This design was run with modified .lib files in place of the original ASAP7 PDK's. Gate delays, capacitances and power were changed (see the excerpt below), so these are not the results of the original ASAP7. The PDK's .lef, .gds and wire RC files are unchanged.

### config.mk
export PLATFORM = asap7
export DESIGN_NAME = utopia_rx_scheduler
export DESIGN_NICKNAME = d
export VERILOG_FILES = /design/src/rtl/utopia_rx_scheduler.sv
export SDC_FILE = /design/constraint.sdc
export NUM_CORES = 1
export LEC_CHECK = 0
export BUFFER_PORTS_ARGS = -buffer_cell BUFx2_ASAP7_75t_R
export CAP_MARGIN = 15
export CORE_MARGIN = 1.2
export CORE_UTILIZATION = 53
export CORNER = TC
export DETAILED_ROUTE_END_ITERATION = 12
export PLACE_DENSITY = 0.77
export SYNTH_ARGS = -nofsm -noshare
export SYNTH_HDL_FRONTEND = slang
export SYNTH_SLANG_ARGS = --single-unit
export TC_NLDM_LIB_FILES = /design/modified/asap7sc7p5t_AO_RVT_TT_nldm_211120.lib /design/modified/asap7sc7p5t_INVBUF_RVT_TT_nldm_220122.lib /design/modified/asap7sc7p5t_OA_RVT_TT_nldm_211120.lib /design/modified/asap7sc7p5t_SIMPLE_RVT_TT_nldm_211120.lib /design/modified/asap7sc7p5t_SEQ_RVT_TT_nldm_220123.lib
### constraint.sdc
# times in ps, capacitances in fF
create_clock -name clk_in -period 240 [get_ports clk_in]
set_input_delay 12 -clock clk_in [delete_from_list [all_inputs] [get_ports clk_in]]
set_output_delay 12 -clock clk_in [all_outputs]
set_load 2 [all_outputs]
### src/rtl/utopia_rx_scheduler.sv
// Round-robin scheduler for a bank of Utopia-1 ATM receivers: arms each receiver,
// grants completed cells to the switch core one at a time, then releases and re-arms.
module utopia_rx_scheduler #(
  parameter int NumRx      = 4,
  parameter int RelTimeout = 64,
  localparam int PortW     = (NumRx > 1) ? $clog2(NumRx) : 1
) (
  input  logic              clk_in,
  input  logic              reset_n,
  input  logic [NumRx-1:0]  port_en,
  input  logic [NumRx-1:0]  rx_valid,
  output logic [NumRx-1:0]  rx_ready,
  output logic              fwd_valid,
  output logic [PortW-1:0]  fwd_port,
  input  logic              fwd_ready,
  input  logic              err_clr,
  output logic [NumRx-1:0]  rel_err,
  output logic [15:0]       cell_count
);

  localparam int CntW = ($clog2(RelTimeout + 1) > 7) ? $clog2(RelTimeout + 1) : 7;

  typedef enum logic [1:0] {
    S_ARM,
    S_PEND,
    S_RELEASE
  } port_state_e;

  port_state_e            state_q [NumRx];
  port_state_e            state_d [NumRx];
  logic [CntW-1:0]        cnt_q   [NumRx];
  logic [CntW-1:0]        cnt_d   [NumRx];
  logic [NumRx-1:0]       rx_ready_q, rx_ready_d;
  logic [NumRx-1:0]       rel_err_q, rel_err_d;
  logic [NumRx-1:0]       err_set;
  logic [NumRx-1:0]       pend;
  logic [NumRx-1:0]       grant_oh;
  logic [NumRx-1:0]       cand;
  logic                   fwd_valid_q, fwd_valid_d;
  logic [PortW-1:0]       fwd_port_q, fwd_port_d;
  logic [PortW-1:0]       ptr_q, ptr_d;
  logic [15:0]            cell_count_q, cell_count_d;
  logic                   accept;
  logic                   found;
  logic [PortW-1:0]       winner;
  int unsigned            idx;

  assign accept = fwd_valid_q & fwd_ready;

  always_comb begin
    grant_oh = '0;
    for (int unsigned i = 0; i < NumRx; i++) begin
      grant_oh[i] = fwd_valid_q && (fwd_port_q == PortW'(i));
    end
  end

  // Per-port ARM / PEND / RELEASE sequencing
  always_comb begin
    rx_ready_d = rx_ready_q;
    err_set    = '0;
    pend       = '0;
    for (int unsigned i = 0; i < NumRx; i++) begin
      state_d[i] = state_q[i];
      cnt_d[i]   = cnt_q[i];
      pend[i]    = (state_q[i] == S_PEND);
      case (state_q[i])
        S_ARM: begin
          rx_ready_d[i] = port_en[i];
          if (rx_ready_q[i] && rx_valid[i]) begin
            state_d[i]    = S_PEND;
            rx_ready_d[i] = 1'b1;
          end
        end
        S_PEND: begin
          rx_ready_d[i] = 1'b1;
          if (accept && grant_oh[i]) begin
            state_d[i]    = S_RELEASE;
            rx_ready_d[i] = 1'b0;
            cnt_d[i]      = '0;
          end
        end
        S_RELEASE: begin
          rx_ready_d[i] = 1'b0;
          if (!rx_valid[i]) begin
            state_d[i] = S_ARM;
            cnt_d[i]   = '0;
          end else if (cnt_q[i] < CntW'(RelTimeout)) begin
            // Counter saturates at RelTimeout so the error is raised exactly once per stall
            cnt_d[i] = cnt_q[i] + CntW'(1);
            if (cnt_q[i] == CntW'(RelTimeout - 1)) begin
              err_set[i] = 1'b1;
            end
          end
        end
        default: begin
          state_d[i]    = S_ARM;
          rx_ready_d[i] = 1'b0;
          cnt_d[i]      = '0;
        end
      endcase
    end
  end

  // Round-robin search starting one past the last winner; the port being accepted is excluded
  always_comb begin
    cand   = pend & ~grant_oh;
    found  = 1'b0;
    winner = '0;
    idx    = 0;
    for (int unsigned k = 1; k <= NumRx; k++) begin
      idx = int'(ptr_q) + k;
      if (idx >= NumRx) begin
        idx = idx - NumRx;
      end
      if (!found && cand[idx]) begin
        found  = 1'b1;
        winner = PortW'(idx);
      end
    end
  end

  always_comb begin
    fwd_valid_d  = fwd_valid_q;
    fwd_port_d   = fwd_port_q;
    ptr_d        = ptr_q;
    cell_count_d = cell_count_q;
    if (!fwd_valid_q || fwd_ready) begin
      if (found) begin
        fwd_valid_d = 1'b1;
        fwd_port_d  = winner;
        ptr_d       = winner;
      end else begin
        fwd_valid_d = 1'b0;
      end
    end
    if (accept) begin
      cell_count_d = cell_count_q + 16'd1;
    end
    rel_err_d = (rel_err_q & ~{NumRx{err_clr}}) | err_set;
  end

  always_ff @(posedge clk_in or negedge reset_n) begin
    if (!reset_n) begin
      for (int unsigned i = 0; i < NumRx; i++) begin
        state_q[i] <= S_ARM;
        cnt_q[i]   <= '0;
      end
      rx_ready_q   <= '0;
      rel_err_q    <= '0;
      fwd_valid_q  <= 1'b0;
      fwd_port_q   <= '0;
      ptr_q        <= PortW'(NumRx - 1);
      cell_count_q <= '0;
    end else begin
      for (int unsigned i = 0; i < NumRx; i++) begin
        state_q[i] <= state_d[i];
        cnt_q[i]   <= cnt_d[i];
      end
      rx_ready_q   <= rx_ready_d;
      rel_err_q    <= rel_err_d;
      fwd_valid_q  <= fwd_valid_d;
      fwd_port_q   <= fwd_port_d;
      ptr_q        <= ptr_d;
      cell_count_q <= cell_count_d;
    end
  end

  assign rx_ready   = rx_ready_q;
  assign rel_err    = rel_err_q;
  assign fwd_valid  = fwd_valid_q;
  assign fwd_port   = fwd_port_q;
  assign cell_count = cell_count_q;

endmodule

### asap7_excerpts/config.mk
# From asap7/config.mk (excerpt)
# A value set with ?= is a default, which the design's own settings replace.
export DONT_USE_CELLS          = *x1p*_ASAP7* *xp*_ASAP7*
export DONT_USE_CELLS          += SDF* ICG*
export IO_PLACER_H             ?= M4
export IO_PLACER_V             ?= M5
export MIN_ROUTING_LAYER       ?= M2
export MIN_CLK_ROUTING_LAYER   ?= M4
export MAX_ROUTING_LAYER       ?= M7
### asap7_excerpts/tech.lef
# From asap7/lef/asap7_tech_1x_201209.lef (excerpt)
LAYER M2
  TYPE ROUTING ;
  DIRECTION HORIZONTAL ;
  WIDTH 0.018 ;
  PITCH 0.045 0.036 ;
END M2
LAYER M3
  TYPE ROUTING ;
  DIRECTION VERTICAL ;
  PITCH 0.036 ;
  WIDTH 0.018 ;
END M3
LAYER M4
  TYPE ROUTING ;
  DIRECTION HORIZONTAL ;
  PITCH 0.048 ;
  WIDTH 0.024 ;
END M4
LAYER M5
  TYPE ROUTING ;
  DIRECTION VERTICAL ;
  PITCH 0.048 ;
  WIDTH 0.024 ;
END M5
LAYER M6
  TYPE ROUTING ;
  DIRECTION HORIZONTAL ;
  PITCH 0.064 ;
  WIDTH 0.032 ;
END M6
LAYER M7
  TYPE ROUTING ;
  DIRECTION VERTICAL ;
  PITCH 0.064 ;
  WIDTH 0.032 ;
  TYPE ROUTING ;
  DIRECTION VERTICAL ;
END M7
# From asap7/lef/asap7sc7p5t_28_R_1x_220121a.lef (excerpt)
SITE asap7sc7p5t
  CLASS CORE ;
  SIZE 0.054 BY 0.270 ;
END asap7sc7p5t
### asap7_excerpts/setRC.tcl
# From asap7/setRC.tcl (excerpt)
# kohm/um and fF/um, for estimates until the routed wires are extracted.
set_layer_rc -layer M2 -resistance 4.62311E-02 -capacitance 1.84542E-01
set_layer_rc -layer M3 -resistance 3.63251E-02 -capacitance 1.53955E-01
set_layer_rc -layer M4 -resistance 2.03083E-02 -capacitance 1.89434E-01
set_layer_rc -layer M5 -resistance 1.93005E-02 -capacitance 1.71593E-01
set_layer_rc -layer M6 -resistance 1.18619E-02 -capacitance 1.76146E-01
set_layer_rc -layer M7 -resistance 1.25311E-02 -capacitance 1.47030E-01
set_wire_rc -signal -resistance 3.23151E-02 -capacitance 1.73323E-01
set_wire_rc -clock -resistance 5.13971E-02 -capacitance 1.44549E-01
### asap7_excerpts/modified/cells.lib
/* modified .lib: these are not the original PDK's values */
/* An excerpt, not the whole library; the values are the modified ones that the flow read. It holds,
   for a selection of cell families, the type with the most total area after synthesis (run 1). Some
   cells of the worst setup path after layout (run 1) are included. Some of that path's arcs have
   their delay table, with only the index points near the path's slews and loads. Of an arc's
   conditions, only those that set its delay on the path are kept. Further tables are examples, with
   their first few index points only. All files have the units and conditions of the first. Other
   cells, attributes and tables are omitted. */
/* /design/modified/asap7sc7p5t_AO_RVT_TT_nldm_211120.lib (modified) */
library (asap7sc7p5t_AO_RVT_TT_nldm_211120) {
  delay_model : table_lookup;
  capacitive_load_unit (1,ff);
  leakage_power_unit : "1pW";
  time_unit : "1ps";
  voltage_unit : "1V";
  input_threshold_pct_fall : 50;
  input_threshold_pct_rise : 50;
  nom_voltage : 0.7;
  output_threshold_pct_fall : 50;
  output_threshold_pct_rise : 50;
  slew_lower_threshold_pct_fall : 10;
  slew_lower_threshold_pct_rise : 10;
  slew_upper_threshold_pct_fall : 90;
  slew_upper_threshold_pct_rise : 90;
  lu_table_template (delay_template_7x7_x1) {
    variable_1 : input_net_transition;
    variable_2 : total_output_net_capacitance;
  }
  power_lut_template (power_template_7x7_x1) {
    variable_1 : input_transition_time;
    variable_2 : total_output_net_capacitance;
  }
  cell (AO21x1_ASAP7_75t_R) {
    area : 0.08748;
    leakage_power () {
      value : 129.826;
    }
    pin (Y) {
      direction : output;
      function : "(A1 * A2) + (B)";
      timing () {
        related_pin : "A1";
        timing_sense : positive_unate;
        timing_type : combinational;
        cell_rise (delay_template_7x7_x1) {
          index_1 ("5, 10, 20");
          index_2 ("0.72, 1.44");
          values ( \
            "12.4531, 14.8973", \
            "13.2806, 15.7236", \
            "14.8005, 17.2461" \
          );
        }
      }
      internal_power () {
        related_pin : "B";
        when : "(!A1 * !A2)";
        rise_power (power_template_7x7_x1) {
          index_1 ("5, 10");
          index_2 ("0.72, 1.44");
          values ( \
            "0.057611, 0.0599218", \
            "0.0552398, 0.0574201" \
          );
        }
      }
    }
    pin (A1) {
      direction : input;
      capacitance : 0.544905;
    }
    pin (A2) {
      direction : input;
      capacitance : 0.55862;
    }
    pin (B) {
      direction : input;
      capacitance : 0.559322;
    }
  }
}
/* /design/modified/asap7sc7p5t_INVBUF_RVT_TT_nldm_220122.lib (modified) */
library (asap7sc7p5t_INVBUF_RVT_TT_nldm_211120) {
  lu_table_template (delay_template_7x7_x1) {
    variable_1 : input_net_transition;
    variable_2 : total_output_net_capacitance;
  }
  cell (BUFx2_ASAP7_75t_R) {
    area : 0.0729;
    leakage_power () {
      value : 148.704;
    }
    pin (Y) {
      direction : output;
      function : "A";
      timing () {
        related_pin : "A";
        timing_sense : positive_unate;
        timing_type : combinational;
        cell_rise (delay_template_7x7_x1) {
          index_1 ("5, 10, 20");
          index_2 ("1.44, 2.88");
          values ( \
            "15.0824, 18.0353", \
            "16.6656, 19.5565", \
            "19.5428, 22.4532" \
          );
        }
      }
    }
    pin (A) {
      direction : input;
      capacitance : 0.502222;
    }
  }
  cell (INVx1_ASAP7_75t_R) {
    area : 0.04374;
    leakage_power () {
      value : 105.387;
    }
    pin (Y) {
      direction : output;
      function : "!A";
      timing () {
        related_pin : "A";
        timing_sense : negative_unate;
        timing_type : combinational;
        cell_rise (delay_template_7x7_x1) {
          index_1 ("5, 10, 20");
          index_2 ("0.72, 1.44");
          values ( \
            "6.00922, 8.56189", \
            "7.56844, 10.1058", \
            "10.0861, 13.2837" \
          );
        }
      }
    }
    pin (A) {
      direction : input;
      capacitance : 0.458747;
    }
  }
}
/* /design/modified/asap7sc7p5t_OA_RVT_TT_nldm_211120.lib (modified) */
library (asap7sc7p5t_OA_RVT_TT_nldm_211120) {
  lu_table_template (delay_template_7x7_x1) {
    variable_1 : input_net_transition;
    variable_2 : total_output_net_capacitance;
  }
  power_lut_template (power_template_7x7_x1) {
    variable_1 : input_transition_time;
    variable_2 : total_output_net_capacitance;
  }
  cell (OAI21x1_ASAP7_75t_R) {
    area : 0.11664;
    leakage_power () {
      value : 200.322;
    }
    pin (Y) {
      direction : output;
      function : "(!A1 * !A2) + (!B)";
      timing () {
        related_pin : "A1";
        timing_sense : negative_unate;
        timing_type : combinational;
        cell_rise (delay_template_7x7_x1) {
          index_1 ("5, 10");
          index_2 ("0.72, 1.44, 2.88");
          values ( \
            "7.85202, 10.0179, 14.3163", \
            "9.00494, 11.1925, 15.5181" \
          );
        }
      }
      internal_power () {
        related_pin : "B";
        when : "(!A1 * A2)";
        rise_power (power_template_7x7_x1) {
          index_1 ("5, 10");
          index_2 ("0.72, 1.44, 2.88");
          values ( \
            "0.21421, 0.216511, 0.220208", \
            "0.207971, 0.212137, 0.213652" \
          );
        }
      }
    }
    pin (A1) {
      direction : input;
      capacitance : 1.04566;
    }
    pin (A2) {
      direction : input;
      capacitance : 0.895347;
    }
    pin (B) {
      direction : input;
      capacitance : 1.17565;
    }
  }
}
/* /design/modified/asap7sc7p5t_SIMPLE_RVT_TT_nldm_211120.lib (modified) */
library (asap7sc7p5t_SIMPLE_RVT_TT_nldm_211120) {
  lu_table_template (delay_template_7x7_x1) {
    variable_1 : input_net_transition;
    variable_2 : total_output_net_capacitance;
  }
  cell (AND3x1_ASAP7_75t_R) {
    area : 0.08748;
    leakage_power () {
      value : 127.965;
    }
    pin (Y) {
      direction : output;
      function : "(A * B * C)";
      timing () {
        related_pin : "A";
        timing_sense : positive_unate;
        timing_type : combinational;
        cell_rise (delay_template_7x7_x1) {
          index_1 ("5, 10");
          index_2 ("0.72, 1.44");
          values ( \
            "14.8942, 17.4662", \
            "15.7753, 18.3795" \
          );
        }
      }
    }
    pin (A) {
      direction : input;
      capacitance : 0.424624;
    }
    pin (B) {
      direction : input;
      capacitance : 0.398171;
    }
    pin (C) {
      direction : input;
      capacitance : 0.397649;
    }
  }
  cell (NAND2x1_ASAP7_75t_R) {
    area : 0.08748;
    leakage_power () {
      value : 155.1;
    }
    pin (Y) {
      direction : output;
      function : "(!A) + (!B)";
      timing () {
        related_pin : "A";
        timing_sense : negative_unate;
        timing_type : combinational;
        cell_rise (delay_template_7x7_x1) {
          index_1 ("5, 10, 20");
          index_2 ("0.72, 1.44, 2.88");
          values ( \
            "9.33939, 12.0072, 17.2105", \
            "10.8833, 13.6386, 18.8246", \
            "14.1756, 16.879, 22.1293" \
          );
        }
      }
    }
    pin (A) {
      direction : input;
      capacitance : 0.930772;
    }
    pin (B) {
      direction : input;
      capacitance : 0.930911;
    }
  }
  cell (NOR2x1_ASAP7_75t_R) {
    area : 0.08748;
    leakage_power () {
      value : 87.8072;
    }
    pin (Y) {
      direction : output;
      function : "(!A * !B)";
      timing () {
        related_pin : "A";
        timing_sense : negative_unate;
        timing_type : combinational;
        cell_rise (delay_template_7x7_x1) {
          index_1 ("5, 10, 20");
          index_2 ("0.72, 1.44, 2.88");
          values ( \
            "9.11622, 11.872, 17.301", \
            "10.5931, 13.3707, 18.8279", \
            "12.938, 16.0287, 21.5152" \
          );
        }
      }
    }
    pin (A) {
      direction : input;
      capacitance : 0.761034;
    }
    pin (B) {
      direction : input;
      capacitance : 0.773057;
    }
  }
  cell (OR3x1_ASAP7_75t_R) {
    area : 0.08748;
    leakage_power () {
      value : 172.876;
    }
    pin (Y) {
      direction : output;
      function : "(A) + (B) + (C)";
      timing () {
        related_pin : "B";
        timing_sense : positive_unate;
        timing_type : combinational;
        cell_fall (delay_template_7x7_x1) {
          index_1 ("5, 10, 20");
          index_2 ("0.72, 1.44");
          values ( \
            "21.3956, 24.2028", \
            "22.2851, 25.0818", \
            "24.1536, 26.9515" \
          );
        }
      }
    }
    pin (A) {
      direction : input;
      capacitance : 0.508698;
    }
    pin (B) {
      direction : input;
      capacitance : 0.475633;
    }
    pin (C) {
      direction : input;
      capacitance : 0.475879;
    }
  }
  cell (OR4x1_ASAP7_75t_R) {
    area : 0.10206;
    pin (Y) {
      direction : output;
      function : "(A) + (B) + (C) + (D)";
      timing () {
        related_pin : "C";
        timing_sense : positive_unate;
        timing_type : combinational;
        cell_fall (delay_template_7x7_x1) {
          index_1 ("10, 20");
          index_2 ("1.44, 2.88");
          values ( \
            "32.0524, 37.2057", \
            "33.6411, 38.7804" \
          );
        }
      }
    }
    pin (A) {
      direction : input;
      capacitance : 0.51271;
    }
    pin (B) {
      direction : input;
      capacitance : 0.474595;
    }
    pin (C) {
      direction : input;
      capacitance : 0.471088;
    }
    pin (D) {
      direction : input;
      capacitance : 0.48782;
    }
  }
  cell (OR5x1_ASAP7_75t_R) {
    area : 0.11664;
    pin (Y) {
      direction : output;
      function : "(A) + (B) + (C) + (D) + (E)";
      timing () {
        related_pin : "D";
        timing_sense : positive_unate;
        timing_type : combinational;
        cell_fall (delay_template_7x7_x1) {
          index_1 ("10, 20, 40");
          index_2 ("0.72, 1.44");
          values ( \
            "35.7442, 39.2883", \
            "37.3205, 40.8506", \
            "40.089, 43.6294" \
          );
        }
      }
    }
    pin (A) {
      direction : input;
      capacitance : 0.444328;
    }
    pin (B) {
      direction : input;
      capacitance : 0.403914;
    }
    pin (C) {
      direction : input;
      capacitance : 0.402485;
    }
    pin (D) {
      direction : input;
      capacitance : 0.403027;
    }
    pin (E) {
      direction : input;
      capacitance : 0.435112;
    }
  }
  cell (TIEHIx1_ASAP7_75t_R) {
    area : 0.04374;
    leakage_power () {
      value : 1.63968;
    }
    pin (H) {
      direction : output;
      function : "1";
    }
  }
  cell (XNOR2x1_ASAP7_75t_R) {
    area : 0.17496;
    pin (Y) {
      direction : output;
      function : "(A * B) + (!A * !B)";
      timing () {
        related_pin : "B";
        timing_sense : negative_unate;
        timing_type : combinational;
        when : "!A";
        cell_rise (delay_template_7x7_x1) {
          index_1 ("10, 20, 40");
          index_2 ("0.72, 1.44");
          values ( \
            "6.90168, 8.65698", \
            "8.38392, 10.2592", \
            "10.5274, 12.7547" \
          );
        }
      }
    }
    pin (A) {
      direction : input;
      capacitance : 1.13967;
    }
    pin (B) {
      direction : input;
      capacitance : 1.13726;
    }
  }
  cell (XNOR2x2_ASAP7_75t_R) {
    area : 0.16038;
    leakage_power () {
      value : 437.593;
    }
    pin (Y) {
      direction : output;
      function : "(A * B) + (!A * !B)";
    }
    pin (A) {
      direction : input;
      capacitance : 0.729491;
    }
    pin (B) {
      direction : input;
      capacitance : 0.705261;
    }
  }
}
/* /design/modified/asap7sc7p5t_SEQ_RVT_TT_nldm_220123.lib (modified) */
library (asap7sc7p5t_SEQ_RVT_TT_nldm_220123) {
  lu_table_template (delay_template_7x7) {
    variable_1 : input_net_transition;
    variable_2 : total_output_net_capacitance;
  }
  power_lut_template (passive_power_template_7x1) {
    variable_1 : input_transition_time;
  }
  cell (DFFASRHQNx1_ASAP7_75t_R) {
    area : 0.37908;
    leakage_power () {
      value : 311.639;
    }
    pin (QN) {
      direction : output;
      function : "IQN";
      timing () {
        related_pin : "CLK";
        timing_sense : non_unate;
        timing_type : rising_edge;
        cell_fall (delay_template_7x7) {
          index_1 ("20, 40");
          index_2 ("0.72, 1.44");
          values ( \
            "41.3173, 45.5162", \
            "45.3911, 49.595" \
          );
        }
      }
    }
    pin (CLK) {
      direction : input;
      capacitance : 0.444383;
      internal_power () {
        when : "(!D * !RESETN * !SETN * !QN)";
        rise_power (passive_power_template_7x1) {
          index_1 ("5, 10, 20");
          values ( \
            "0.224292, 0.221851, 0.217752" \
          );
        }
      }
    }
    pin (D) {
      direction : input;
      capacitance : 0.539212;
    }
    pin (RESETN) {
      direction : input;
      capacitance : 0.710198;
    }
    pin (SETN) {
      direction : input;
      capacitance : 1.03627;
    }
    ff (IQN,IQNN) {
      clear : "!SETN";
      clocked_on : "CLK";
      next_state : "!D";
      preset : "!RESETN";
    }
  }
}
(results with the modified .lib)
Word level (Yosys, flattened, before mapping)
Cells that the tools add are included.
{ "word_totals": {"word_cells": 195, "output_inout_bits": 27, "inputBits": 12, "regBits": 65} }
{ "op_classes": {"reduce_logical": 34, "magnitude_cmp": 12, "addsub": 13, "eq_ne": 31, "muxes": 81, "bitwise": 10} }
{ "ops": {"columns": ["operator", "n"], "rows": [
  ["less-than comparator 32 x 3 -> 1 bit (second input constant)", 4],
  ["2-to-1 mux 32 bit", 4],
  ["2-to-1 mux 7 bit", 12],
  ["one-hot mux 7 bit (3 select lines)", 4],
  ["2-to-1 mux 1 bit", 33],
  ["2-to-1 mux 2 bit", 16],
  ["adder 7 x 1 -> 7 bit (second input constant)", 4],
  ["== test 7 x 6 -> 1 bit (second input constant)", 4],
  ["less-than comparator 7 bit (second input constant)", 4],
  ["one-hot mux 2 bit (3 select lines)", 4],
  ["AND reduction 3 bit", 8],
  ["adder 16 x 1 -> 16 bit (second input constant)", 1],
  ["!= test 2 bit (second input constant)", 8],
  ["logical AND 1 bit", 15],
  ["== test 2 bit (second input constant)", 6],
  ["!= test 3 bit (second input constant)", 4],
  ["subtractor 3 x 3 -> 4 bit (second input constant)", 3],
  ["== test 2 x 1 -> 1 bit (second input constant)", 5],
  ["zero test 2 bit", 5],
  ["greater-or-equal comparator 3 bit (second input constant)", 3],
  ["bitwise AND 4 bit", 2],
  ["binary-select mux 1 bit (select 2 bit)", 4],
  ["!= test 2 x 1 -> 1 bit (second input constant)", 4],
  ["NOT 4 bit", 2],
  ["other kinds (12)", 22]
]} }

Longest topological paths before layout
Gate-level depths: netlist (run 1).
{ "logic_depth": {"word_depth": 17, "ltp_mapped": 8, "mapped_depth_nobuf": 6} }

Worst setup path after synthesis (run 1)
No wires, ideal clock.
{ "synth_path": {"path_kind": "register to register", "from": "register cell_count_q[2], in the netlist cell_count[2]", "to": "register cell_count_q[15], in the netlist cell_count[15]", "n_path_buf": 0, "slack_ps": 0.3, "synth_period_minus_slack_ps": 239.7, "stages_incl_launch_ff": 7, "setup_ps": 13.6, "arrival_ps": 226.1, "t_required_ps": 226.4, "path_cell_list": "DFFASRHQNx1 > OR3x1 > OR5x1 > OR5x1 > OR4x1 > OR3x1 > XNOR2x1"} }
{ "synth_between": {"elab_chain_cells": 1} }
{ "synth_rtl": {"columns": ["item", "line", "text"], "rows": [
  ["start, declared", "42", "logic [15:0] cell_count_q, cell_count_d;"],
  ["start signal, assigned", "164", "cell_count_q <= cell_count_d;"],
  ["adder 16 x 1 -> 16 bit", "137", "cell_count_d = cell_count_q + 16'd1;"]
]} }
No other way between the ends.
A chain may end at the register's enable or synchronous reset.

Worst setup path after layout (run 1)
{ "layout_path": {"from": "register cell_count_q[3], in the netlist cell_count[3]", "to": "register cell_count_q[15], in the netlist cell_count[15]"} }
Same word-level chain as after synthesis.

The excerpt's cells in the synthesized netlist (run 1)
{ "synth_cell_usage": {"columns": ["cell", "n", "area_um2"], "rows": [
  ["DFFASRHQNx1", 65, 24.640],
  ["OAI21x1", 25, 2.916],
  ["AO21x1", 30, 2.624],
  ["OR3x1", 28, 2.449],
  ["INVx1", 50, 2.187],
  ["XNOR2x2", 13, 2.085],
  ["AND3x1", 20, 1.750],
  ["NOR2x1", 14, 1.225],
  ["BUFx2", 10, 0.729],
  ["NAND2x1", 6, 0.525],
  ["OR4x1", 4, 0.408],
  ["OR5x1", 2, 0.233],
  ["XNOR2x1", 1, 0.175],
  ["TIEHIx1", 1, 0.044],
  ["other types (14)", 71, 7.786],
  ["total", 340, 49.776]
]} }

Slew, load and delay along the final worst setup path (run 1)
Extracted parasitics: loads include the wires, and delays are computed at the effective capacitance, not at the whole load.
{ "layout_launch": {"path_kind": "register to register", "launch_clock_arrival_ps": 53.3} }
{ "layout_arcs": {"columns": ["cell", "pins", "edge_in_out", "wire_delay_in_ps", "input_slew_ps", "fanout", "load_cap_fF", "cell_delay_ps", "t_out_ps"], "rows": [
  ["DFFASRHQNx1", "CLK -> QN", "rise -> fall", 0.0, 27.9, 2, 1.11, 45.2, 98.6],
  ["OR3x1", "B -> Y", "fall -> fall", 0.1, 17.7, 2, 1.07, 25.1, 123.7],
  ["OR5x1", "D -> Y", "fall -> fall", 0.1, 11.2, 2, 1.31, 38.8, 162.5],
  ["OR5x1", "B -> Y", "fall -> fall", 0.2, 16.1, 2, 1.41, 36.6, 199.3],
  ["OR4x1", "C -> Y", "fall -> fall", 0.1, 16.7, 3, 2.48, 36.7, 236.1],
  ["OR3x1", "C -> Y", "fall -> fall", 0.3, 21.1, 2, 1.63, 27.8, 264.2],
  ["XNOR2x1", "B -> Y", "fall -> rise", 0.1, 14.4, 1, 0.73, 7.6, 271.9]
]} }
{ "layout_capture": {"arrival_ps": 271.9, "t_required_ps": 281.6, "slack_ps": 9.6} }

(results with the modified .lib)
==> results of run 1 <==
[power by group]
group          internal (uW)  switching [uW]
logic                    219             289
registers                307            78.2
clock network           24.6             106
[final timing paths]
kind / cells past startpoint / to / startpoint
setup / recovery: 6 / cell_count[15]$_DFFE_PN0P_ / cell_count[3]$_DFFE_PN0P_
hold / removal: 4 / state_q[6]$_DFFE_PN0P_ / rx_valid[0]
hold reg to reg: 1 / rel_err[1]$_DFF_PN0_ / rel_err[1]$_DFF_PN0_
setup reg to reg: 6 / cell_count[15]$_DFFE_PN0P_ / cell_count[3]$_DFFE_PN0P_
min in group asynchronous: 4 / cnt_q[7]$_DFFE_PN0P_ / reset_n
max in group asynchronous: 4 / ptr_q[1]$_DFFE_PN1P_ / reset_n
[synthesized netlist by cell type (2+ instances only)]
library cell / number
AND4x1: 2
AO21x1: 30
BUFx2: 10
AND2x2: 8
AND3x1: 20
OR3x1: 28
NOR2x1: 14
OR5x1: 2
OR4x1: 4
OAI21x1: 25
NAND2x1: 6
NOR3x1: 2
OAI22x1: 2
OR2x2: 15
OA21x2: 23
AOI21x1: 7
DFFASRHQNx1: 65
OA211x2: 5
OA22x2: 2
XNOR2x2: 13
INVx1: 50
[per-stage QoR]
step	hold slack [ps]	worst slack (ps)	util	total power (uW)	area, sq um
after floorplan	-7.20	0.326	-	791	52.6
after global placement	27.7	9.37	0.635	885	57.7
after detailed placement	28.2	6.23	0.635	893	57.7
after CTS	0.932	1.30	0.663	1030	60.2
after global routing	0.356	1.96	0.667	1080	60.6
final	3.33	9.63	0.667	1020	60.6
[final cells by class]
| class | instances | area (sq um) | area share |
|---|---|---|---|
| Clock buffer | 9 | 0.656 | 0.0108 |
| Timing Repair Buffer | 75 | 5.67 | 0.0936 |
| Sequential cell | 65 | 24.6 | 0.407 |
| Clock inverter | 6 | 0.394 | 0.00650 |
| Multi-Input combinational cell | 214 | 22.2 | 0.366 |
| Tap cell | 70 | 2.04 | 0.0337 |
| Inverter | 50 | 2.19 | 0.0361 |
| Tie cell | 65 | 2.84 | 0.0469 |
[registers in the layout, summed over array words and instances (netlist names)]
name	count
cnt_q	28
state_q	8
fwd_port	2
cell_count	16
rel_err	4
rx_ready	4
fwd_valid	1
ptr_q	2
[repair_timing]
action | in CTS | in global routing
setup buffers | 0 | 2
hold buffers | 20 | 3
endpoints found under the hold margin | 41 | 3
endpoints found under the setup margin | 0 | 2
[layer usage]
layer,GRT usage,part of all wire
M3,0.135,0.48
M7,0,0
M5,0.0250,0.034
M2,0.165,0.39
M4,0.0285,0.089
M6,0,0
[logic make-up (layout without fill, tap and decap cells)]
logic type      Yosys count  count (layout)
compound gates           99              99
flops                    65              65
xor+xnor                 14              14
other cells               1              65
buf+inv                  60             140
simple gates            101             101
[worst max-delay path: stages (launching register included)]
cell and delay (ps):
DFFASRHQNx1 45, OR3x1 25, OR5x1 39, OR5x1 37
OR4x1 37, OR3x1 28, XNOR2x1 8
==> results.py, run 1 <==
metrics = {
    "cts": {
        "cts_max_level": 3,
        "cts_made_buffers": 9,
        "clkTransAtPathRegs_ps": 28,
        "cts_resized": 0,
        "cts_tree": "done",
        "clock_latency_ps": 54,
        "clk_root_buffer_cell": "BUFx2",
        "clock-sinks": 65,
        "cts_buffer_depth": 2,
    },
    "synthesis": {
        "ys_seq_elements": 65,
        "synthTopCellsByArea": "DFFASRHQNx1 50%, OAI21x1 5.9%, AO21x1 5.3%",
        "synth-xor-area-share": 0.0454,
        "synth_compound_area_frac": 0.217,
        "ys_warn_count": 1,
        "yosysTopAreaCell": "DFFASRHQNx1",
        "synthAdderAreaFrac": 0,
        "synth_comb_area_leader": "compound AO/OA/AOI/OAI gates",
        "synth_seq_area_share": 0.495,
        "synth-async-reset-ratio": 1.00,
        "netlist_area_sq_um": 49.8,
        "synthFlopType": "DFFASRHQNx1",
        "ys_types": 28,
        "synthCells": 340,
        "syn_avg_cell_area_sq_um": 0.146,
        "synthSimpleGateAreaFrac": 0.183,
        "synth_top_cell_area_share": 0.495,
    },
    "floorplan": {
        "die-area_sq_um": 146,
        "die_height_um": 12.1,
        "die_w_um": 12.1,
        "initial_core_util": 0.548,
        "core_sq_um": 90.8,
        "pin_count": 39,
        "rows": 35,
    },
    "timing": {
        "max_freq_mhz": 4340,
        "final_max_slew_viol_count": 0,
        "finalCritPeriodShare": 0.960,
        "fin_tns_setup_ps": 0,
        "finalHoldViolations": 0,
        "worstMarginPinSlew_ps": 77.8,
        "rsz0062_at_grt": "no",
        "finalSetupViolations": 0,
        "fin_crit_ps": 230,
        "max-slew-margin-rel": 0.757,
        "finalClockSkew_ps": 5.09,
    },
    "status": {
        "status": "completed",
    },
    "drt": {
        "wl_m4_um": 73,
        "wl_m2_um": 322,
        "first_pass_iters": 3,
        "drt_iter0_drc": 104,
        "wl_m3_um": 397,
        "detail_route.vias_per_cell": 6.17,
        "wl_per_cell_um": 1.48,
        "wl_um": 821,
        "drc": 0,
        "vias": 3417,
        "route.antenna.remaining_nets": 0,
    },
    "global_route": {
        "first_global_vias": 3188,
        "grt_pass1_wl_um": 1390,
        "grt_use_total": 0.0716,
        "grt_overflow_total": 0,
        "grt_max_degree": 31,
    },
    "cells_and_area": {
        "diodes": 0,
        "nFillCells": 473,
        "drive_gt1_frac": 0.326,
        "final_cells": 554,
        "areaGrowthSynthToFinish_pct": 21.8,
        "nets": 492,
        "most-common-layout-cells": "70 x BUFx2, 65 x DFFASRHQNx1, 65 x TIEHIx1",
        "final_common_cell": "BUFx2",
    },
    "power_and_ir_drop": {
        "p_leak_uw": 0.0537,
        "p_per_area_nw_per_um2": 16900,
        "peakVddDrop_uv": 5880,
    },
    "placement": {
        "dp_hpwl_um": 625,
        "placed_cells": 514,
        "io_buffer_count": 38,
        "gp_congestion": 0.555,
    },
    "critical_path": {
        "crit_fanout": 3,
        "arrival_ps": 272,
        "cp-start-kind": "flip-flop",
        "cp.required_ps": 282,
        "end_kind": "flip-flop",
        "path_class": "flip-flop to flip-flop",
        "r2r_slack_ps": 10,
    },
    "flow_run": {
        "maxCapViolations": 0,
    },
    "hold_path": {
        "min_path_type": "primary input to flip-flop",
    },
}
No activity file was read; power rests on OpenSTA's default activity.
==> inputs of run 2 (changes only) <==
--- a/config.mk
+++ b/config.mk
@@ -6,11 +6,12 @@
 export NUM_CORES = 1
 export LEC_CHECK = 0
+export ABC_AREA = 1
 export BUFFER_PORTS_ARGS = -buffer_cell BUFx2_ASAP7_75t_R
 export CAP_MARGIN = 15
 export CORE_MARGIN = 1.2
-export CORE_UTILIZATION = 53
+export CORE_UTILIZATION = 54
 export CORNER = TC
 export DETAILED_ROUTE_END_ITERATION = 12
-export PLACE_DENSITY = 0.77
+export PLACE_DENSITY = 0.78
 export SYNTH_ARGS = -nofsm -noshare
 export SYNTH_HDL_FRONTEND = slang
--- a/constraint.sdc
+++ b/constraint.sdc
@@ -3,3 +3,3 @@
 set_input_delay 12 -clock clk_in [delete_from_list [all_inputs] [get_ports clk_in]]
 set_output_delay 12 -clock clk_in [all_outputs]
-set_load 2 [all_outputs]
+set_load 0.5 [all_outputs]
(results with the modified .lib)
==> results.py, run 2 <==
metrics = {
    "synthesis": {
        "synth_seq_area_share": 0.470,
        "synthTopCellsByArea": "DFFASRHQNx1 47%, INVx1 6.6%, AO21x1 5.8%",
        "synthCells": 384,
        "syn_avg_cell_area_sq_um": 0.137,
        "synthFlopType": "DFFASRHQNx1",
        "yosysTopAreaCell": "DFFASRHQNx1",
        "ys_warn_count": 1,
        "netlist_area_sq_um": 52.5,
        "synth_top_cell_area_share": 0.470,
        "synth-async-reset-ratio": 1.00,
        "synthTopCellsByCount": "79 x INVx1, 65 x DFFASRHQNx1, 35 x AO21x1",
        "ys_types": 27,
        "ys_seq_elements": 65,
        "synth.most_common_cell": "INVx1",
    },
    "critical_path": {
        "cp-start-kind": "flip-flop",
        "end_kind": "flip-flop",
        "critPathTopFamily": "simple AND/OR/NAND/NOR gates",
        "crit_fanout": 6,
        "worst-path-buf-inv": 1,
        "cp_slowest_cell": "DFFASRHQNx1",
        "cp.required_ps": 291,
        "crit_path_cell_trace": "NOR2x2 -> NAND2x1 -> AOI21x1 -> OAI22x1 -> NOR2x2 -> NOR2x2 -> INVx4 -> NAND2x1 -> OAI21x1",
        "path_class": "flip-flop to flip-flop",
        "arrival_ps": 255,
        "cpMostUsedCell": "NOR2x2",
        "cp_slowest_stage_delay_ps": 65,
    },
    "power_and_ir_drop": {
        "p_leak_uw": 0.0573,
        "peakVddDrop_uv": 5130,
        "p_per_area_nw_per_um2": 18900,
    },
    "cells_and_area": {
        "largest_reg_flops": 28,
        "nFillCells": 508,
        "finish.utilization": 0.693,
        "top_register": "cnt_q",
        "most-common-layout-cells": "79 x INVx1, 77 x BUFx2, 65 x DFFASRHQNx1, 65 x TIEHIx1, 35 x AO21x1",
        "nets": 539,
        "areaGrowthSynthToFinish_pct": 22.0,
        "drive_gt1_frac": 0.308,
        "final_common_cell": "INVx1",
        "diodes": 0,
    },
    "timing": {
        "worstMarginPinSlew_ps": 96.7,
        "finalSetupViolations": 0,
        "final_max_slew_viol_count": 0,
        "max_freq_mhz": 4890,
        "fin_ws_ps": 35.7,
        "max-slew-margin-rel": 0.698,
        "finalHoldViolations": 0,
        "rsz0062_at_grt": "no",
        "finalCritPeriodShare": 0.851,
        "fin_tns_setup_ps": 0,
        "fin_crit_ps": 204,
        "finalClockSkew_ps": 5.03,
    },
    "floorplan": {
        "pin_count": 39,
        "core_sq_um": 92.4,
        "die_w_um": 12.3,
        "initial_core_util": 0.568,
        "die-area_sq_um": 150,
        "die_height_um": 12.3,
        "rows": 35,
    },
    "drt": {
        "detail_route.vias_per_cell": 5.99,
        "wl_um": 885,
        "wl_per_cell_um": 1.47,
        "drt_iter0_drc": 55,
        "drc": 0,
        "first_pass_iters": 3,
        "route.antenna.remaining_nets": 0,
        "vias": 3606,
    },
    "cts": {
        "hold_buffers": 28,
        "clkTransAtPathRegs_ps": 29,
        "cts_made_buffers": 9,
        "clock_latency_ps": 55,
        "cts_buffer_depth": 2,
        "cts_tree": "done",
        "cts_max_level": 3,
        "cts_resized": 0,
        "cts_setup_buffers": 0,
        "clock-sinks": 65,
        "clk_root_buffer_cell": "BUFx2",
    },
    "status": {
        "status": "completed",
    },
    "placement": {
        "gp_congestion": 0.549,
        "dp_hpwl_um": 675,
        "post-place-ws_ps": 39.9,
        "io_buffer_count": 38,
    },
    "global_route": {
        "grt_use_m4": 0.0200,
        "grt_max_degree": 26,
        "grt_overflow_total": 0,
        "first_global_vias": 3413,
        "gr-usage-m2": 0.168,
        "gr-usage-m3": 0.155,
        "grt_pass1_wl_um": 1490,
        "busiest_layer": "M2",
        "grt_use_total": 0.0759,
    },
    "flow_run": {
        "maxCapViolations": 0,
    },
    "hold_path": {
        "min_path_type": "primary input to flip-flop",
    },
}
## run 2: cell count changes in the layout (fill, tap and decap cells not counted), moves of 13 or more
cell     before  now
INVx1        51   79
OR3x1        28    1
AND2x2        8   33
OR2x2        15    1
AOI21x1       7   20
XNOR2x2      13    0
## run 2: metal layers
metal / up-vias / routed length, um / part of all wire
M3: 159 / 450 / 0.51
M1: 1439 / - / -
M7: - / 0 / 0
M6: 0 / 0 / 0
M2: 1973 / 328 / 0.37
M4: 35 / 73 / 0.082
M5: 0 / 32 / 0.036
## run 2: metrics by stage
step                hold slack (ps)  instance area (sq um)  total power [uW]  cells
global route                  0.596                   64.0              1270    602
finish                         4.29                   64.0              1210    602
global placement               32.3                   60.0              1000    556
detailed placement             32.6                   60.0              1020    556
CTS                           0.913                   63.9              1210    600
floorplan                     -7.20                   55.3               921    448
## run 2: report_power, final
| part | internal, uW | switching [uW] |
|---|---|---|
| Clock | 68.6 | 115 |
| Combinational | 223 | 451 |
| Sequential | 299 | 51.8 |
## run 2: cell families after synthesis
group | Yosys count | share of synthesized area
buffers and inverters | 87 | 0.0803
xor gates and xnor gates | 12 | 0.0367
other | 1 | 0.000834
and+or+nand+nor | 120 | 0.215
DFF | 65 | 0.470
AOI/OAI and AO/OA | 99 | 0.198
## run 2: path summary, 6_finish.rpt
path                       slack (ps)                     end  cells after the start               startpoint
max                                36    ptr_q[1]$_DFFE_PN1P_                      9  fwd_port[0]$_DFFE_PN0P_
min                                 4  state_q[5]$_DFFE_PN0P_                      5              rx_valid[1]
max reg2reg                        36    ptr_q[1]$_DFFE_PN1P_                      9  fwd_port[0]$_DFFE_PN0P_
min reg2reg                        39   cnt_q[17]$_DFFE_PN0P_                      1    cnt_q[17]$_DFFE_PN0P_
max in group asynchronous         176    cnt_q[3]$_DFFE_PN0P_                      5                  reset_n
min in group asynchronous          13    ptr_q[1]$_DFFE_PN1P_                      5                  reset_n
## run 2: layout make-up
type	count	area (sq um)	share of cell area
multi-input combinational	231	23.6	0.368
timing repair buffer	71	5.22	0.0815
sequential	65	24.6	0.385
clock inverter	5	0.335	0.00524
tap	70	2.04	0.0319
tie	65	2.84	0.0444
inverter	84	3.85	0.0601
clock buffer	11	1.53	0.0239
## run 2: tightest hold or removal path: cells and delay by family
kind | cells | cell delay (ps)
and+or+nand+nor | 1 | 12
AOI/OAI and AO/OA | 1 | 7
buffers and inverters | 3 | 40
==> inputs of run 3 (changes only) <==
PLACE_DENSITY = 0.87   (was 0.78)
(results with the modified .lib)
==> results.py, run 3 (synthesis results as in run 2) <==
metrics = {
    "power_and_ir_drop": {
        "p_leak_uw": 0.0568,
        "peakVddDrop_uv": 6010,
        "p_per_area_nw_per_um2": 18400,
    },
    "cells_and_area": {
        "nets": 540,
        "diodes": 0,
        "nFillCells": 472,
        "final_common_cell": "INVx1",
        "largest_reg_flops": 28,
        "areaGrowthSynthToFinish_pct": 22.0,
        "most-common-layout-cells": "79 x INVx1, 78 x BUFx2, 65 x DFFASRHQNx1, 65 x TIEHIx1, 35 x AO21x1",
        "top_register": "cnt_q",
        "final_cells": 603,
        "fin_area_sq_um": 64.0,
        "drive_gt1_frac": 0.310,
    },
    "critical_path": {
        "end_kind": "flip-flop",
        "r2r_cells": 9,
        "cp-start-kind": "flip-flop",
        "crit_fanout": 7,
        "path_class": "flip-flop to flip-flop",
        "arrival_ps": 249,
        "cp.required_ps": 281,
    },
    "cts": {
        "clk_root_buffer_cell": "BUFx2",
        "clkTransAtPathRegs_ps": 32,
        "clock_latency_ps": 56,
        "clock-sinks": 65,
        "cts_max_level": 3,
        "cts_tree": "done",
        "cts_buffer_depth": 2,
        "cts_setup_buffers": 0,
        "cts_made_buffers": 9,
    },
    "drt": {
        "detail_route.vias_per_cell": 6.03,
        "wl_per_cell_um": 1.48,
        "drc": 0,
        "first_pass_iters": 3,
        "wl_um": 895,
        "vias": 3638,
        "drt_iter0_drc": 79,
        "route.antenna.remaining_nets": 0,
    },
    "floorplan": {
        "rows": 35,
        "core_sq_um": 92.4,
        "pin_count": 39,
        "die_height_um": 12.3,
        "die-area_sq_um": 150,
        "initial_core_util": 0.568,
        "die_w_um": 12.3,
    },
    "global_route": {
        "grt_max_degree": 26,
        "first_global_vias": 3466,
        "grt_use_total": 0.0767,
        "grt_pass1_wl_um": 1520,
        "grt_overflow_total": 0,
    },
    "timing": {
        "finalCritPeriodShare": 0.868,
        "max_freq_mhz": 4800,
        "fin_tns_setup_ps": 0,
        "finalClockSkew_ps": 6.27,
        "fin_crit_ps": 208,
        "finalSetupViolations": 0,
        "finalHoldViolations": 0,
        "max-slew-margin-rel": 0.671,
        "final_max_slew_viol_count": 0,
        "worstMarginPinSlew_ps": 105,
        "rsz0062_at_grt": "no",
    },
    "flow_run": {
        "maxCapViolations": 0,
    },
    "placement": {
        "dp_hpwl_um": 677,
        "placed_area_sq_um": 60.0,
        "gp_congestion": 0.574,
        "placed_cells": 556,
        "io_buffer_count": 38,
    },
    "hold_path": {
        "min_path_type": "primary input to flip-flop",
        "min_path_cells": 5,
    },
    "status": {
        "status": "completed",
    },
}
run 3: repair_timing:
item,in CTS,in global routing
hold buffers,27,4
hold endpoints to repair,52,7
gates resized for setup,0,0
run 3: final timing paths:
kind | slack, ps | from | endpoint
worst max-delay path | 32 | fwd_valid$_DFFE_PN0P_ | ptr_q[0]$_DFFE_PN1P_
min in group asynchronous | 16 | reset_n | ptr_q[0]$_DFFE_PN1P_
worst max register to register | 32 | fwd_valid$_DFFE_PN0P_ | ptr_q[0]$_DFFE_PN1P_
worst min register to register | 38 | cnt_q[17]$_DFFE_PN0P_ | cnt_q[17]$_DFFE_PN0P_
max in group asynchronous | 171 | reset_n | cnt_q[1]$_DFFE_PN0P_
worst min-delay path | 5 | rx_valid[3] | state_q[1]$_DFFE_PN0P_
run 3: power by group:
part           internal, uW  leakage [uW]  switching [uW]  total (uW)
Combinational           222        0.0435             451         673
Sequential              299        0.0111            54.3         353
Clock                  29.0       0.00227             123         152
Total                   550        0.0568             628        1180
run 3: cell type report:
| class | count | area [sq um] | area share |
|---|---|---|---|
| flip-flops and latches | 65 | 24.6 | 0.385 |
| multi-input cells | 231 | 23.6 | 0.368 |
| repair buffers | 72 | 5.35 | 0.0836 |
| inverters | 84 | 3.85 | 0.0601 |
| tie cells | 65 | 2.84 | 0.0444 |
| well taps | 70 | 2.04 | 0.0319 |
| clock inverters | 7 | 1.08 | 0.0168 |
| clock buffers | 9 | 0.656 | 0.0102 |
run 3: layer usage:
metal  global-route usage  up-vias  wire length [um]
M7                      0        -                 0
M6                      0        0                 0
M5                 0.0299        0                37
M4                 0.0178       37                82
M3                  0.158      192               465
M2                  0.169     1968               309
M1                      -     1441                 -
run 3: worst max-delay path, cell delays in order, from the launching register on:
cell and delay (ps):
DFFASRHQNx1 61, INVx3 20, NAND3x1 16, AOI21x1 14, INVx1 13, AOI21x1 17, NOR2x1 15, OAI21x1 12
NOR2x1 15, OAI21x1 11
run 3: through the flow:
step	hold slack, ps	util	setup WS, ps	power (uW)
after floorplan	-7.20	-	55.2	921
after global placement	32.3	0.650	44.1	1000
after detailed placement	32.7	0.650	37.3	1020
after CTS	0.455	0.690	32.8	1180
after global routing	2.32	0.693	23.8	1240
final	4.71	0.693	31.7	1180
